--- config.mk ---
export PLATFORM = asap7
export DESIGN_NAME = mem_access_stage
export DESIGN_NICKNAME = d
export VERILOG_FILES = /design/src/rtl/mem_access_stage.sv
export SDC_FILE = /design/constraint.sdc
export NUM_CORES = 1
export LEC_CHECK = 0
export ABC_AREA = 0
export BUFFER_PORTS_ARGS = -buffer_cell BUFx2_ASAP7_75t_R
export CAP_MARGIN = 5
export CORE_MARGIN = 2
export CORE_UTILIZATION = 56
export CORNER = WC
export CTS_BUF_LIST = BUFx8_ASAP7_75t_R
export CTS_CLUSTER_DIAMETER = 25
export DETAILED_ROUTE_END_ITERATION = 10
export PLACE_DENSITY = 0.93
export SYNTH_ARGS = -nofsm -noshare
export SYNTH_HDL_FRONTEND = slang
export SYNTH_SLANG_ARGS = --single-unit
export TNS_END_PERCENT = 1
--- constraint.sdc ---
# times in ps, capacitances in fF
create_clock -name clk_i -period 1005 [get_ports clk_i]
set_input_delay 251.25 -clock clk_i [delete_from_list [all_inputs] [get_ports clk_i]]
set_output_delay 251.25 -clock clk_i [all_outputs]
set_load 1 [all_outputs]
--- src/rtl/mem_access_stage.sv ---
// mem_access_stage -- MEM pipeline stage.
//
// Purpose: takes the EX/MEM register outputs, runs loads and stores over a
// req/ack data-memory bus and drives the MEM/WB register inputs. Stores get
// byte enables and lane-replicated write data. Loads are aligned and then
// sign- or zero-extended. stall_o holds the upstream pipeline while a bus
// transaction is outstanding.
//
// All state changes on the FALLING edge of clk_i. Reset is asynchronous and
// active-low (rst_n_i).
//
// Bus handshake: dmem_req_o rises on the edge that enters BUSY. While it is
// high, dmem_we_o, dmem_addr_o, dmem_be_o and dmem_wdata_o do not change.
// A transfer completes at the first falling edge in BUSY at which dmem_ack_i
// is high, and dmem_rdata_i is valid in that same cycle. dmem_req_o drops at
// that edge. An ack seen outside BUSY is ignored.
//
// Ports:
//   clk_i, rst_n_i               clock (falling edge), async active-low reset
//   mem_ctrl_i[4:0]              [0] read, [1] write, [3:2] size, [4] unsigned
//   wb_ctrl_i / wb_ctrl_o        WB control; bit 0 (reg_write) is masked
//                                while the access is in flight
//   result_i / alu_result_o      ALU result (byte address); passed through
//   src2_i                       store data
//   rd_i / rd_o                  destination register; passed through
//   stall_o                      hold upstream stages
//   dmem_*                       data-memory bus
//   mem_data_o                   extended load data (load_q)
//   state_dbg_o                  FSM state (0 IDLE, 1 BUSY, 2 DONE)
//
// Optional build macro MISALIGN_EXC_EN adds the ports misalign_o and
// bad_addr_o. When it is set, a misaligned half or word access skips the
// bus and goes straight to DONE, where it flags an exception. When it is not
// set, the low address bits of half and word accesses are ignored.
module mem_access_stage #(
  parameter int DW  = 32,
  parameter int RW  = 5,
  parameter int WBW = 2
) (
  input  logic           clk_i,
  input  logic           rst_n_i,
  input  logic [4:0]     mem_ctrl_i,
  input  logic [WBW-1:0] wb_ctrl_i,
  input  logic [DW-1:0]  result_i,
  input  logic [DW-1:0]  src2_i,
  input  logic [RW-1:0]  rd_i,
  output logic           stall_o,
  output logic           dmem_req_o,
  output logic           dmem_we_o,
  output logic [DW-1:0]  dmem_addr_o,
  output logic [3:0]     dmem_be_o,
  output logic [DW-1:0]  dmem_wdata_o,
  input  logic           dmem_ack_i,
  input  logic [DW-1:0]  dmem_rdata_i,
  output logic [WBW-1:0] wb_ctrl_o,
  output logic [DW-1:0]  alu_result_o,
  output logic [DW-1:0]  mem_data_o,
  output logic [RW-1:0]  rd_o,
`ifdef MISALIGN_EXC_EN
  output logic           misalign_o,
  output logic [DW-1:0]  bad_addr_o,
`endif
  output logic [1:0]     state_dbg_o
);

  localparam logic [1:0] IDLE = 2'd0;
  localparam logic [1:0] BUSY = 2'd1;
  localparam logic [1:0] DONE = 2'd2;

  logic [1:0]    state_q, state_d;
  logic          req_q, req_d;
  logic          we_q, we_d;
  logic [DW-1:0] addr_q, addr_d;
  logic [3:0]    be_q, be_d;
  logic [DW-1:0] wdata_q, wdata_d;
  logic [DW-1:0] load_q, load_d;

  logic          mem_read, mem_write, access, uns;
  logic [1:0]    size, a;
  logic [3:0]    be_fmt;
  logic [DW-1:0] wdata_fmt, load_ext;
  logic [7:0]    ld_byte;
  logic [15:0]   ld_half;
  logic          misal;

  assign mem_read  = mem_ctrl_i[0];
  assign mem_write = mem_ctrl_i[1];
  assign size      = mem_ctrl_i[3:2];
  assign uns       = mem_ctrl_i[4];
  assign access    = mem_read | mem_write;
  assign a         = result_i[1:0];

  // Store formatting: enables follow the address, data is replicated into
  // every lane so the enables alone select the target bytes.
  always_comb begin
    be_fmt    = 4'b1111;
    wdata_fmt = src2_i;
    case (size)
      2'b00: begin
        be_fmt    = 4'b0001 << a;
        wdata_fmt = {4{src2_i[7:0]}};
      end
      2'b01: begin
        be_fmt    = a[1] ? 4'b1100 : 4'b0011;
        wdata_fmt = {2{src2_i[15:0]}};
      end
      default: ;
    endcase
  end

  // Load extraction. This relies on upstream holding result_i and mem_ctrl_i
  // stable for the whole access, so the live inputs are valid at ack time.
  always_comb begin
    case (a)
      2'd0:    ld_byte = dmem_rdata_i[7:0];
      2'd1:    ld_byte = dmem_rdata_i[15:8];
      2'd2:    ld_byte = dmem_rdata_i[23:16];
      default: ld_byte = dmem_rdata_i[31:24];
    endcase
    ld_half = a[1] ? dmem_rdata_i[31:16] : dmem_rdata_i[15:0];
    case (size)
      2'b00:   load_ext = {{24{~uns & ld_byte[7]}}, ld_byte};
      2'b01:   load_ext = {{16{~uns & ld_half[15]}}, ld_half};
      default: load_ext = dmem_rdata_i;
    endcase
  end

`ifdef MISALIGN_EXC_EN
  logic          misal_q;
  logic [DW-1:0] bad_addr_q;

  assign misal = access & (((size == 2'b01) & a[0]) | (size[1] & (a != 2'b00)));

  // misal_q is set only on the IDLE->DONE skip edge, so it is high for
  // exactly the DONE cycle. bad_addr_q keeps its value until the next fault.
  always_ff @(negedge clk_i or negedge rst_n_i) begin
    if (!rst_n_i) begin
      misal_q    <= 1'b0;
      bad_addr_q <= '0;
    end else begin
      misal_q <= (state_q == IDLE) & misal;
      if ((state_q == IDLE) & misal) bad_addr_q <= result_i;
    end
  end

  assign misalign_o = misal_q;
  assign bad_addr_o = bad_addr_q;
`else
  assign misal = 1'b0;
`endif

  always_comb begin
    state_d = state_q;
    req_d   = req_q;
    we_d    = we_q;
    addr_d  = addr_q;
    be_d    = be_q;
    wdata_d = wdata_q;
    load_d  = load_q;
    case (state_q)
      IDLE: begin
        if (access) begin
          if (misal) begin
            state_d = DONE;
          end else begin
            state_d = BUSY;
            req_d   = 1'b1;
            we_d    = mem_write;  // read+write together counts as a write
            addr_d  = {result_i[DW-1:2], 2'b00};
            be_d    = be_fmt;
            wdata_d = wdata_fmt;
          end
        end
      end
      BUSY: begin
        if (dmem_ack_i) begin
          req_d   = 1'b0;
          state_d = DONE;
          if (!we_q) load_d = load_ext;
        end
      end
      DONE:    state_d = IDLE;
      default: state_d = IDLE;
    endcase
  end

  always_ff @(negedge clk_i or negedge rst_n_i) begin
    if (!rst_n_i) begin
      state_q <= IDLE;
      req_q   <= 1'b0;
      we_q    <= 1'b0;
      addr_q  <= '0;
      be_q    <= 4'b0000;
      wdata_q <= '0;
      load_q  <= '0;
    end else begin
      state_q <= state_d;
      req_q   <= req_d;
      we_q    <= we_d;
      addr_q  <= addr_d;
      be_q    <= be_d;
      wdata_q <= wdata_d;
      load_q  <= load_d;
    end
  end

  // Low in DONE, so upstream advances on the edge that leaves DONE.
  assign stall_o = ((state_q == IDLE) & access) | (state_q == BUSY);

  // reg_write is withheld until the access reaches DONE.
  always_comb begin
    wb_ctrl_o = wb_ctrl_i;
    if (stall_o) wb_ctrl_o[0] = 1'b0;
`ifdef MISALIGN_EXC_EN
    if (misal_q) wb_ctrl_o[0] = 1'b0;
`endif
  end

  assign dmem_req_o   = req_q;
  assign dmem_we_o    = we_q;
  assign dmem_addr_o  = addr_q;
  assign dmem_be_o    = be_q;
  assign dmem_wdata_o = wdata_q;
  assign alu_result_o = result_i;
  assign mem_data_o   = load_q;
  assign rd_o         = rd_i;
  assign state_dbg_o  = state_q;

endmodule

--- asap7_excerpts/config.mk ---
# Excerpt of asap7/config.mk
# A value set with ?= is a default, which the design's own settings replace.
export DONT_USE_CELLS          = *x1p*_ASAP7* *xp*_ASAP7*
export DONT_USE_CELLS          += SDF* ICG*
export IO_PLACER_H             ?= M4
export IO_PLACER_V             ?= M5
export MIN_ROUTING_LAYER       ?= M2
export MIN_CLK_ROUTING_LAYER   ?= M4
export MAX_ROUTING_LAYER       ?= M7
--- asap7_excerpts/tech.lef ---
# Excerpt of asap7/lef/asap7_tech_1x_201209.lef
LAYER M1
  TYPE ROUTING ;
  DIRECTION VERTICAL ;
  PITCH 0.036 ;
  WIDTH 0.018 ;
END M1
LAYER M2
  TYPE ROUTING ;
  DIRECTION HORIZONTAL ;
  WIDTH 0.018 ;
  PITCH 0.045 0.036 ;
END M2
LAYER M3
  TYPE ROUTING ;
  DIRECTION VERTICAL ;
  PITCH 0.036 ;
  WIDTH 0.018 ;
END M3
LAYER M4
  TYPE ROUTING ;
  DIRECTION HORIZONTAL ;
  PITCH 0.048 ;
  WIDTH 0.024 ;
END M4
LAYER M5
  TYPE ROUTING ;
  DIRECTION VERTICAL ;
  PITCH 0.048 ;
  WIDTH 0.024 ;
END M5
LAYER M6
  TYPE ROUTING ;
  DIRECTION HORIZONTAL ;
  PITCH 0.064 ;
  WIDTH 0.032 ;
END M6
LAYER M7
  TYPE ROUTING ;
  DIRECTION VERTICAL ;
  PITCH 0.064 ;
  WIDTH 0.032 ;
  TYPE ROUTING ;
  DIRECTION VERTICAL ;
END M7
# Excerpt of asap7/lef/asap7sc7p5t_28_R_1x_220121a.lef
SITE asap7sc7p5t
  CLASS CORE ;
  SIZE 0.054 BY 0.270 ;
END asap7sc7p5t
--- asap7_excerpts/setRC.tcl ---
# Excerpt of asap7/setRC.tcl
# Resistance in kohm and capacitance in fF, per um of wire. Final timing uses extracted values instead.
set_layer_rc -layer M2 -resistance 4.62311E-02 -capacitance 1.84542E-01
set_layer_rc -layer M3 -resistance 3.63251E-02 -capacitance 1.53955E-01
set_layer_rc -layer M4 -resistance 2.03083E-02 -capacitance 1.89434E-01
set_layer_rc -layer M5 -resistance 1.93005E-02 -capacitance 1.71593E-01
set_layer_rc -layer M6 -resistance 1.18619E-02 -capacitance 1.76146E-01
set_layer_rc -layer M7 -resistance 1.25311E-02 -capacitance 1.47030E-01
set_wire_rc -signal -resistance 3.23151E-02 -capacitance 1.73323E-01
set_wire_rc -clock -resistance 5.13971E-02 -capacitance 1.44549E-01
--- asap7_excerpts/cells.lib ---
/* Parts of the Liberty data used for synthesis and timing (excerpt, values as in the source).
   Cells: for some kinds of gate, the type with the most total area after synthesis (run 1). The
   tables are samples, cut to their first index points. All files have the units and conditions of
   the first. Other cells, attributes and tables are omitted. */
/* asap7/lib/NLDM/asap7sc7p5t_INVBUF_RVT_SS_nldm_220122.lib.gz */
library (asap7sc7p5t_INVBUF_RVT_SS_nldm_211120) {
  delay_model : table_lookup;
  capacitive_load_unit (1,ff);
  leakage_power_unit : "1pW";
  time_unit : "1ps";
  voltage_unit : "1V";
  input_threshold_pct_fall : 50;
  input_threshold_pct_rise : 50;
  nom_temperature : 100;
  nom_voltage : 0.63;
  output_threshold_pct_fall : 50;
  output_threshold_pct_rise : 50;
  slew_lower_threshold_pct_fall : 10;
  slew_lower_threshold_pct_rise : 10;
  slew_upper_threshold_pct_fall : 90;
  slew_upper_threshold_pct_rise : 90;
  operating_conditions (PVT_0P63V_100C) {
    process : 1;
    temperature : 100;
    voltage : 0.63;
  }
  cell (BUFx2_ASAP7_75t_R) {
    area : 0.0729;
    leakage_power () {
      value : 1885.9;
    }
    pin (Y) {
      direction : output;
      function : "A";
    }
    pin (A) {
      direction : input;
      capacitance : 0.5065;
    }
  }
  cell (INVx1_ASAP7_75t_R) {
    area : 0.04374;
    leakage_power () {
      value : 707.158;
    }
    pin (Y) {
      direction : output;
      function : "!A";
    }
    pin (A) {
      direction : input;
      capacitance : 0.578766;
    }
  }
}
/* asap7/lib/NLDM/asap7sc7p5t_OA_RVT_SS_nldm_211120.lib.gz */
library (asap7sc7p5t_OA_RVT_SS_nldm_211120) {
  power_lut_template (power_template_7x7_x1) {
    variable_1 : input_transition_time;
    variable_2 : total_output_net_capacitance;
  }
  cell (OA21x2_ASAP7_75t_R) {
    area : 0.10206;
    leakage_power () {
      value : 2495.68;
    }
    pin (Y) {
      direction : output;
      function : "(A1 * B) + (A2 * B)";
      internal_power () {
        related_pin : "B";
        when : "(!A1 * A2)";
        rise_power (power_template_7x7_x1) {
          index_1 ("5, 10, 20");
          index_2 ("1.44, 2.88");
          values ( \
            "0.137654, 0.143701", \
            "0.135728, 0.141562", \
            "0.132475, 0.137758" \
          );
        }
      }
    }
    pin (A1) {
      direction : input;
      capacitance : 0.513005;
    }
    pin (A2) {
      direction : input;
      capacitance : 0.542924;
    }
    pin (B) {
      direction : input;
      capacitance : 0.531608;
    }
  }
}
/* asap7/lib/NLDM/asap7sc7p5t_SEQ_RVT_SS_nldm_220123.lib */
library (asap7sc7p5t_SEQ_RVT_SS_nldm_220123) {
  power_lut_template (passive_power_template_7x1) {
    variable_1 : input_transition_time;
  }
  cell (DFFASRHQNx1_ASAP7_75t_R) {
    area : 0.37908;
    leakage_power () {
      value : 4004.39;
    }
    pin (QN) {
      direction : output;
      function : "IQN";
    }
    pin (CLK) {
      direction : input;
      capacitance : 0.433982;
      internal_power () {
        when : "(!D * !RESETN * !SETN * !QN)";
        rise_power (passive_power_template_7x1) {
          index_1 ("5, 10");
          values ( \
            "0.212268, 0.210696" \
          );
        }
      }
    }
    pin (D) {
      direction : input;
      capacitance : 0.527811;
    }
    pin (RESETN) {
      direction : input;
      capacitance : 0.704025;
    }
    pin (SETN) {
      direction : input;
      capacitance : 1.02641;
    }
    ff (IQN,IQNN) {
      clear : "!SETN";
      clocked_on : "CLK";
      next_state : "!D";
      preset : "!RESETN";
    }
  }
}
/* asap7/lib/NLDM/asap7sc7p5t_SIMPLE_RVT_SS_nldm_211120.lib.gz */
library (asap7sc7p5t_SIMPLE_RVT_SS_nldm_211120) {
  cell (NAND2x1_ASAP7_75t_R) {
    area : 0.08748;
    leakage_power () {
      value : 1019.9;
    }
    pin (Y) {
      direction : output;
      function : "(!A) + (!B)";
    }
    pin (A) {
      direction : input;
      capacitance : 0.924899;
    }
    pin (B) {
      direction : input;
      capacitance : 0.924444;
    }
  }
}
# Word-level counts from Yosys, hierarchy flattened
# Cells that the tools add are included.
dict set report word_totals {
  reg_bits 102
  wordCells 42
  output_inout_bits 144
  in_bits 111
}
dict set report op_classes {
  n_reduce_logical 8
  muxes 13
  bitwise 7
  n_eq_ne 6
  n_shift 1
}
# operator count
set ops {}
lappend ops {{$pmux 32 s2} 2}
lappend ops {{$pmux 8 s3} 1}
lappend ops {{$mux 16} 1}
lappend ops {{$pmux 4 s2} 1}
lappend ops {{$eq 2x1->1 const B} 3}
lappend ops {{$logic_not 2->1} 3}
lappend ops {{$reduce_and 3->1} 2}
lappend ops {{$mux 2} 2}
lappend ops {{$mux 4} 1}
lappend ops {{$ne 2x2->1 const B} 2}
lappend ops {{$pmux 2 s2} 1}
lappend ops {{$reduce_and 2->1} 2}
lappend ops {{$shl 1x2->4 const A} 1}
lappend ops {{$and 1x1->1} 3}
lappend ops {{$mux 1} 3}
lappend ops {{$eq 2x2->1 const B} 1}
lappend ops {{$not 1->1} 2}
lappend ops {{$or 1x1->1} 2}
lappend ops {{$pmux 1 s2} 1}
lappend ops {{$reduce_bool 2->1} 1}

# Logic depth before layout (Yosys ltp)
# Gate-level depths: netlist (run 1).
dict set report depth {
  depth_word 4
  depth_mapped 7
}

# Cells and area after synthesis (run 1), for the excerpt's cell types
# lib_cell count area_um2
set synth_cells_by_type {}
lappend synth_cells_by_type {DFFASRHQNx1 102 38.666}
lappend synth_cells_by_type {OA21x2 62 6.328}
lappend synth_cells_by_type {BUFx2 74 5.395}
lappend synth_cells_by_type {INVx1 114 4.986}
lappend synth_cells_by_type {NAND2x1 39 3.412}
lappend synth_cells_by_type {{types not in the excerpt (27)} 209 23.838}
lappend synth_cells_by_type {total 600 82.625}

==> impl_metrics.toml, run 1 <==
[status]
status = "finished, violations left"
violations = "setup timing"

[floorplanning]
core_area_um2 = 143
fp.dieH_um = 16.1
dieArea_um2 = 261
fp-row-count = 44
start_util_pct = 57.8
die_w_um = 16.1
ios = 255

[cts]
path_clk_slew_ps = 17
cts_tree = "built"
clk_latency_ps = 106
cts_root_buf = "BUFx8"
clock_path_buffers = 2
postCtsHoldBufs = 0
cts_sinks = 102
cts_buffers = 9
htreeDepth = 3

[placement]
pre_cts_slack_ps = -65.7
placed_area_um2 = 106
gp_congestion = 0.615
dp_cells = 997
dpl.hpwl_um = 1840
io_buffers = 240

[yosys]
synth_area_um2 = 82.6
syn_inst = 600
synth-seq-cells = 102
ys_types = 32
synth_top_cell_by_area = "DFFASRHQNx1"
synthArstFlopShare_pct = 100
synth_flop_cell = "DFFASRHQNx1"
ys_warn_count = 1
ys_seq_area_share_pct = 46.8
synth_top_cell_area_share_pct = 46.8
yosys-top-cells-area = "DFFASRHQNx1, OA21x2, BUFx2"
synth_commonest_cells = "INVx1, DFFASRHQNx1, BUFx2"
syn_avg_cell_area_um2 = 0.138
synth_most_common_cell = "INVx1"

[global_routing]
first_global_vias = 6706
grt_max_degree = 35
grt_use_total_pct = 10.6
grt_pass1_wl_um = 3520
gr-total-overflow = 0

[flow_run]
cap_violations = 0

[timing]
slew_headroom_pct = 58.3
setup_viol = 43
drv_slew = 0
whs_ps = 83.6
rsz0062_at_grt = "yes"
setup_slack_ps = -88.7
clock_skew_ps = 6.75
tightest_slew_ps = 133
hold_violations = 0

[worst_setup_path]
crit_path_max_fanout = 3
reg2reg_depth = 6
setup.worst_path.end = "wb_ctrl_o[0]"
critPathLaunch = "state_dbg_o[0]"
end_kind = "output port"
worstSetupPathType = "reg2out"
required_ps = 754
cp_data_arrival_time_ps = 842
r2r-start = "state_dbg_o[0]"
r2r_slack_ps = 584
r2r_end = "mem_data_o[22]"
critPathLaunchType = "register"

[detailed_routing]
route.m4.wl_um = 356
first_iter_violations = 190
wl_m3_um = 1020
drt-total-wl_um = 2340
via_per_inst = 6.41
drt-pass1-iter-count = 4
vias = 7177
drc_errors = 0
ant_nets = 0
avgRoutedWirePerCell_um = 2.09
m2Wirelength_um = 715

[cells_and_area]
post-route-util_pct = 80.2
final_cell_area_um2 = 115
nets = 1137
final_cell_count_no_fill = 1119
drive_gt1_share_pct = 46.7
diodes = 0
num-fill-cells = 682
syn_to_final_growth_pct = 38.8

[min_path]
hold_class = "reg2reg"

[power]
peakVddDrop_v = 0.00135
powerDensity_nw_per_um2 = 4590
p_leak_nw = 1110
[layout by cell type, fill, tap and decap left out, drive strengths merged, types with 10 or more instances in the layout]
| cell | Yosys | final |
|---|---|---|
| BUF | 78 | 299 |
| INV | 118 | 223 |
| DFFASRHQN | 102 | 102 |
| TIEHI | 1 | 102 |
| OA21 | 62 | 62 |
| NAND2 | 39 | 39 |
| OR2 | 39 | 39 |
| AND2 | 33 | 33 |
| AO21 | 26 | 26 |
| AOI22 | 18 | 18 |
| OA31 | 16 | 16 |
| AO222 | 13 | 13 |
| OR3 | 12 | 12 |
| AOI21 | 10 | 10 |
[report_power, final]
part / switching [mW] / internal (mW) / total (mW)
Combinational: 0.101 / 0.133 / 0.234
Sequential: 0.0226 / 0.167 / 0.190
Clock: 0.0604 / 0.0410 / 0.101
[timing repair]
item / 4_1_cts / 5_1_grt
gates resized for setup: 50 / 51
setup buffers: 2 / 3
setup endpoints to repair: 53 / 103
pin swaps: 1 / 0
[critical path, stage by stage (launching register included)]
cell and delay, ps:
DFFASRHQNx1 87, INVx1 24, OR3x1 44, AND2x2 36, NOR2x1 16, BUFx3 27
[cell type report]
| class | count | area (um2) | area share [%] |
|---|---|---|---|
| flip-flops and latches | 102 | 38.7 | 33.7 |
| multi-input cells | 300 | 32.6 | 28.4 |
| repair buffers | 290 | 23.9 | 20.8 |
| clock inverters | 109 | 5.67 | 4.94 |
| inverters | 117 | 5.22 | 4.55 |
| tie cells | 104 | 4.55 | 3.97 |
| well taps | 88 | 2.57 | 2.24 |
| clock buffers | 9 | 1.57 | 1.37 |
[metal layers]
| layer | global-route usage [%] | share of wire [%] | vias up |
|---|---|---|---|
| M1 | - | - | 2637 |
| M3 | 18.7 | 43 | 678 |
| M7 | 0 | 0 | - |
| M4 | 5.73 | 15 | 206 |
| M5 | 7.83 | 11 | 2 |
| M6 | 0 | 0 | 0 |
| M2 | 20.6 | 31 | 3654 |
[state kept, by name (all words and copies together) (netlist names)]
signal	cells
state_dbg_o	2
dmem_addr_o	30
dmem_be_o	4
dmem_req_o	1
mem_data_o	32
dmem_we_o	1
dmem_wdata_o	32
[stage by stage]
| stage | power, mW | TNS [ps] |
|---|---|---|
| after floorplan | 0.341 | -1812 |
| after global placement | 0.420 | -1808 |
| after detailed placement | 0.424 | -1927 |
| after CTS | 0.518 | -520 |
| after global routing | 0.549 | -1193 |
| final | 0.526 | -500 |
[worst min-delay path by stage]
stage                     start               end  slack (ps)  depth (start not counted)
4_1_cts          mem_data_o[14]    mem_data_o[14]          84                          1
3_3_place_gp   dmem_wdata_o[17]  dmem_wdata_o[17]          83                          1
3_5_place_dp         dmem_req_o        dmem_req_o          84                          1
2_1_floorplan        dmem_req_o        dmem_req_o          80                          1
5_1_grt        dmem_wdata_o[20]  dmem_wdata_o[20]          87                          1
6_report       dmem_wdata_o[16]  dmem_wdata_o[16]          84                          1
[logic make-up (layout without fill, tap and decap cells)]
group           Yosys count  in the layout  share of synthesized area, %
other cells               2            104                         0.106
simple gates            138            138                          14.8
compound gates          162            162                          24.7
flops                   102            102                          46.8
buf+inv                 196            525                          13.7
No activity file was read; power rests on OpenSTA's default activity.
==> inputs of run 2 (changes only) <==
CELL_PAD_IN_SITES_DETAIL_PLACEMENT = 1   (was unset)
CELL_PAD_IN_SITES_GLOBAL_PLACEMENT = 1   (was unset)
CORE_UTILIZATION = 42   (was 56)
PLACE_DENSITY = 0.91   (was 0.93)
==> impl_metrics.toml, run 2 (synthesized netlist as in run 1, its figures left out) <==
[worst_setup_path]
cp_data_arrival_time_ps = 853
critPathLaunchType = "register"
end_kind = "output port"
required_ps = 754
worstSetupPathType = "reg2out"
crit_path_max_fanout = 3

[placement]
pre_cts_slack_ps = -68.5
dpl.hpwl_um = 2100
gp_congestion = 0.598
io_buffers = 240

[power]
peakVddDrop_v = 0.00128
p_leak_nw = 1130
switching_power_mw = 0.194
swShare_pct = 35.9
power_mw = 0.540
powerDensity_nw_per_um2 = 4640
intPower_mw = 0.345
seq_power_share_pct = 35.3
pwr-share-clk_pct = 20.8
combPwrFrac_pct = 44.0

[timing]
setup_slack_ps = -99.3
whs_ps = 83.0
tightest_slew_ps = 128
drv_slew = 0
rsz0062_at_grt = "yes"
slew_headroom_pct = 59.9
setup_viol = 53
hold_violations = 0
clock_skew_ps = 8.23

[detailed_routing]
ant_nets = 0
drc_errors = 0
drt-pass1-iter-count = 4
via_per_inst = 6.33
avgRoutedWirePerCell_um = 2.34
first_iter_violations = 180
vias = 7199
drt-total-wl_um = 2660

[cts]
cts_tree = "built"
cts_root_buf = "BUFx8"
cts_buffers = 9
clk_latency_ps = 109
postCtsHoldBufs = 0
clock_path_buffers = 2
path_clk_slew_ps = 20
cts_sinks = 102
htreeDepth = 3

[floorplanning]
start_util_pct = 43.1
fp.dieH_um = 18.0
die_w_um = 18.0
core_area_um2 = 192
fp-row-count = 51
ios = 255
dieArea_um2 = 325

[cells_and_area]
num-fill-cells = 1554
drive_gt1_share_pct = 47.0
final_common_cell = "INVx1"
final_cell_mix = "INVx1, BUFx2, BUFx3"
diodes = 0
post-route-util_pct = 60.7
syn_to_final_growth_pct = 40.8
nets = 1141

[global_routing]
first_global_vias = 7095
grt_pass1_wl_um = 3930
gr-total-overflow = 0
grt_max_degree = 39
grt_use_total_pct = 9.61

[flow_run]
cap_violations = 0

[status]
status = "finished, violations left"
violations = "setup timing"

[min_path]
hold_class = "reg2reg"
[run 2: timing repair]
item / in CTS / in global routing
setup buffers: 4 / 1
setup endpoints to repair: 81 / 104
gates resized for setup: 78 / 23
pin swaps: 2 / 0
cloned: 0 / 0
[run 2: through the flow]
step           std cells  area [um2]  setup TNS (ps)
6_report            1137         116            -703
2_1_floorplan        702        87.1           -1812
5_1_grt             1137         116           -1660
3_5_place_dp        1015         107           -1934
3_3_place_gp        1015         107           -1779
4_1_cts             1136         116            -852
[run 2: final cells by class]
class | count | area (um2) | share of cell area, %
sequential | 102 | 38.7 | 33.2
multi-input combinational | 300 | 32.6 | 28.0
inverter | 117 | 5.21 | 4.47
tap | 102 | 2.97 | 2.56
clock inverter | 109 | 6.43 | 5.53
clock buffer | 9 | 1.57 | 1.35
timing repair buffer | 294 | 24.4 | 20.9
tie | 104 | 4.55 | 3.91
[run 2: worst max-delay path, stage by stage (launching register included)]
cell and delay [ps]:
DFFASRHQNx1 92, INVx1 23, OR3x1 43, AND2x2 37
NOR2x1 19, BUFx3 26
[run 2: final timing paths]
| kind | startpoint | endpoint | slack (ps) | depth (start not counted) |
|---|---|---|---|---|
| worst max-delay path | state_dbg_o[0] | wb_ctrl_o[0] | -99 | 5 |
| worst min-delay path | dmem_wdata_o[19] | dmem_wdata_o[19] | 83 | 1 |
| worst max register to register | state_dbg_o[0] | mem_data_o[24] | 559 | 6 |
| worst min register to register | dmem_wdata_o[19] | dmem_wdata_o[19] | 83 | 1 |
| max in group asynchronous | rst_n_i | mem_data_o[24] | 239 | 2 |
| min in group asynchronous | rst_n_i | dmem_wdata_o[26] | 650 | 1 |
[run 2: power by group through the flow]
stage	registers, mW	logic, mW	clock network, mW
2_1_floorplan	0.188	0.135	0.0177
3_3_place_gp	0.191	0.216	0.0177
3_5_place_dp	0.191	0.220	0.0177
4_1_cts	0.191	0.236	0.113
5_1_grt	0.193	0.250	0.121
6_report	0.190	0.237	0.112
[run 2: routing by layer]
metal	vias to the layer above	global-route usage, %	routed length (um)
M7	-	0	0
M3	553	18.3	1210
M4	205	5.01	334
M6	2	0	0
M1	2645	-	-
M5	2	6.00	247
M2	3792	18.4	869
==> inputs of run 3 (changes only) <==
==> constraint.sdc (replaced) <==
# times in ps, capacitances in fF
create_clock -name clk_i -period 1005 [get_ports clk_i]
set_input_delay 201 -clock clk_i [delete_from_list [all_inputs] [get_ports clk_i]]
set_output_delay 201 -clock clk_i [all_outputs]
set_load 1 [all_outputs]
==> impl_metrics.toml, run 3 (synthesized netlist as in run 1, its figures left out) <==
[power]
powerDensity_nw_per_um2 = 4560
peakVddDrop_v = 0.00130
p_leak_nw = 1040
combPwrFrac_pct = 41.6
pwr-share-clk_pct = 21.5
swShare_pct = 36.6
intPower_mw = 0.326
switching_power_mw = 0.188
power_mw = 0.515
seq_power_share_pct = 36.9

[cts]
htreeDepth = 3
clock_path_buffers = 2
cts_root_buf = "BUFx8"
clk_latency_ps = 109
postCtsHoldBufs = 0
cts_tree = "built"
cts_sinks = 102
path_clk_slew_ps = 19
cts_buffers = 9

[detailed_routing]
avgRoutedWirePerCell_um = 2.27
drc_errors = 0
wl_m3_um = 1130
m2Wirelength_um = 822
route.m4.wl_um = 334
via_per_inst = 6.34
ant_nets = 0
first_iter_violations = 84
drt-pass1-iter-count = 4
drt-total-wl_um = 2530
vias = 7090

[timing]
hold_violations = 0
tightest_slew_ps = 127
drv_slew = 0
setup_viol = 3
clock_skew_ps = 7.78
rsz0062_at_grt = "yes"
slew_headroom_pct = 60.3
tns_ps = -81.1
setup_slack_ps = -41.1

[global_routing]
first_global_vias = 7090
gr-total-overflow = 0
grt_max_degree = 50
grt_use_total_pct = 9.16
grt_pass1_wl_um = 3770

[floorplanning]
die_w_um = 18.0
core_area_um2 = 192
dieArea_um2 = 325
ios = 255
fp-row-count = 51
fp.dieH_um = 18.0
start_util_pct = 43.1

[placement]
gp_congestion = 0.588
pre_cts_slack_ps = -20.9
io_buffers = 240
dpl.hpwl_um = 2010

[cells_and_area]
num-fill-cells = 1511
syn_to_final_growth_pct = 36.5
final_cell_mix = "BUFx2, INVx1, DFFASRHQNx1, TIEHIx1, OA21x2"
multiInputGateArea_um2 = 32.6
regArea_um2 = 38.7
nets = 1122
diodes = 0
drive_gt1_share_pct = 46.1
final_common_cell = "BUFx2"

[worst_setup_path]
crit_path_max_incr_delay_ps = 93
crit_path_max_fanout = 3
cp_data_arrival_time_ps = 845
worstSetupPathType = "reg2out"
end_kind = "output port"
slowest_stage = "DFFASRHQNx1"
path_cells = "INVx2, OR3x1, AND2x2, NOR2x1, BUFx3"
required_ps = 804
critPathLaunchType = "register"

[status]
status = "finished, violations left"
violations = "setup timing"

[min_path]
hold_class = "reg2reg"

[flow_run]
cap_violations = 0
[run 3: changes by cell type in the layout (fill, tap and decap cells not counted), sizes merged]
| cell | change |
|---|---|
| BUF | -19 |
| CKINVDC | -1 |
| INV | +1 |
[run 3: through the flow]
step	hold WS, ps	cell area [um2]	utilization (%)	std cells
2_1_floorplan	79.9	87.1	-	702
3_3_place_gp	83.2	105	54.6	999
3_5_place_dp	83.8	105	54.6	999
4_1_cts	83.9	113	58.7	1117
5_1_grt	84.5	113	58.8	1118
6_report	82.6	113	58.8	1118
[run 3: path summary, 6_finish.rpt]
path	from	to	slack [ps]	cells past startpoint
max in group asynchronous	rst_n_i	dmem_wdata_o[9]	267	2
hold / removal	dmem_wdata_o[18]	dmem_wdata_o[18]	83	1
setup reg to reg	state_dbg_o[0]	dmem_addr_o[3]	578	5
setup / recovery	state_dbg_o[0]	wb_ctrl_o[0]	-41	5
hold reg to reg	dmem_wdata_o[18]	dmem_wdata_o[18]	83	1
min in group asynchronous	rst_n_i	dmem_addr_o[16]	606	1
[run 3: repair_timing]
item / 4_1_cts / 5_1_grt
resized for setup: 2 / 1
setup buffers: 1 / 1
endpoints found under the setup margin: 2 / 2
pin swaps: 2 / 1
[run 3: area by class of cell]
type	instances	area share (%)
sequential	102	34.3
tie	104	4.03
tap	102	2.64
inverter	117	4.63
clock buffer	9	1.40
multi-input combinational	300	28.9
clock inverter	109	5.55
timing repair buffer	275	18.6
[run 3: critical path: cells and delay by family (launching register included)]
kind / cells / cell delay (ps)
buf+inv: 2 / 44
flops: 1 / 93
simple gates: 3 / 95
[run 3: layer usage]
metal	share of wire (%)	global-route usage (%)	up-vias
M3	45	17.4	551
M6	0	0	2
M5	9.6	5.95	4
M2	32	17.0	3711
M7	0	0	-
M4	13	5.13	215
M1	-	-	2607
[run 3: power groups by stage]
stage,combinational [mW],sequential [mW],clock [mW]
3_5_place_dp,0.216,0.192,0.0177
4_1_cts,0.217,0.190,0.111
5_1_grt,0.227,0.192,0.120
3_3_place_gp,0.212,0.191,0.0177
6_report,0.214,0.190,0.111
2_1_floorplan,0.135,0.188,0.0177
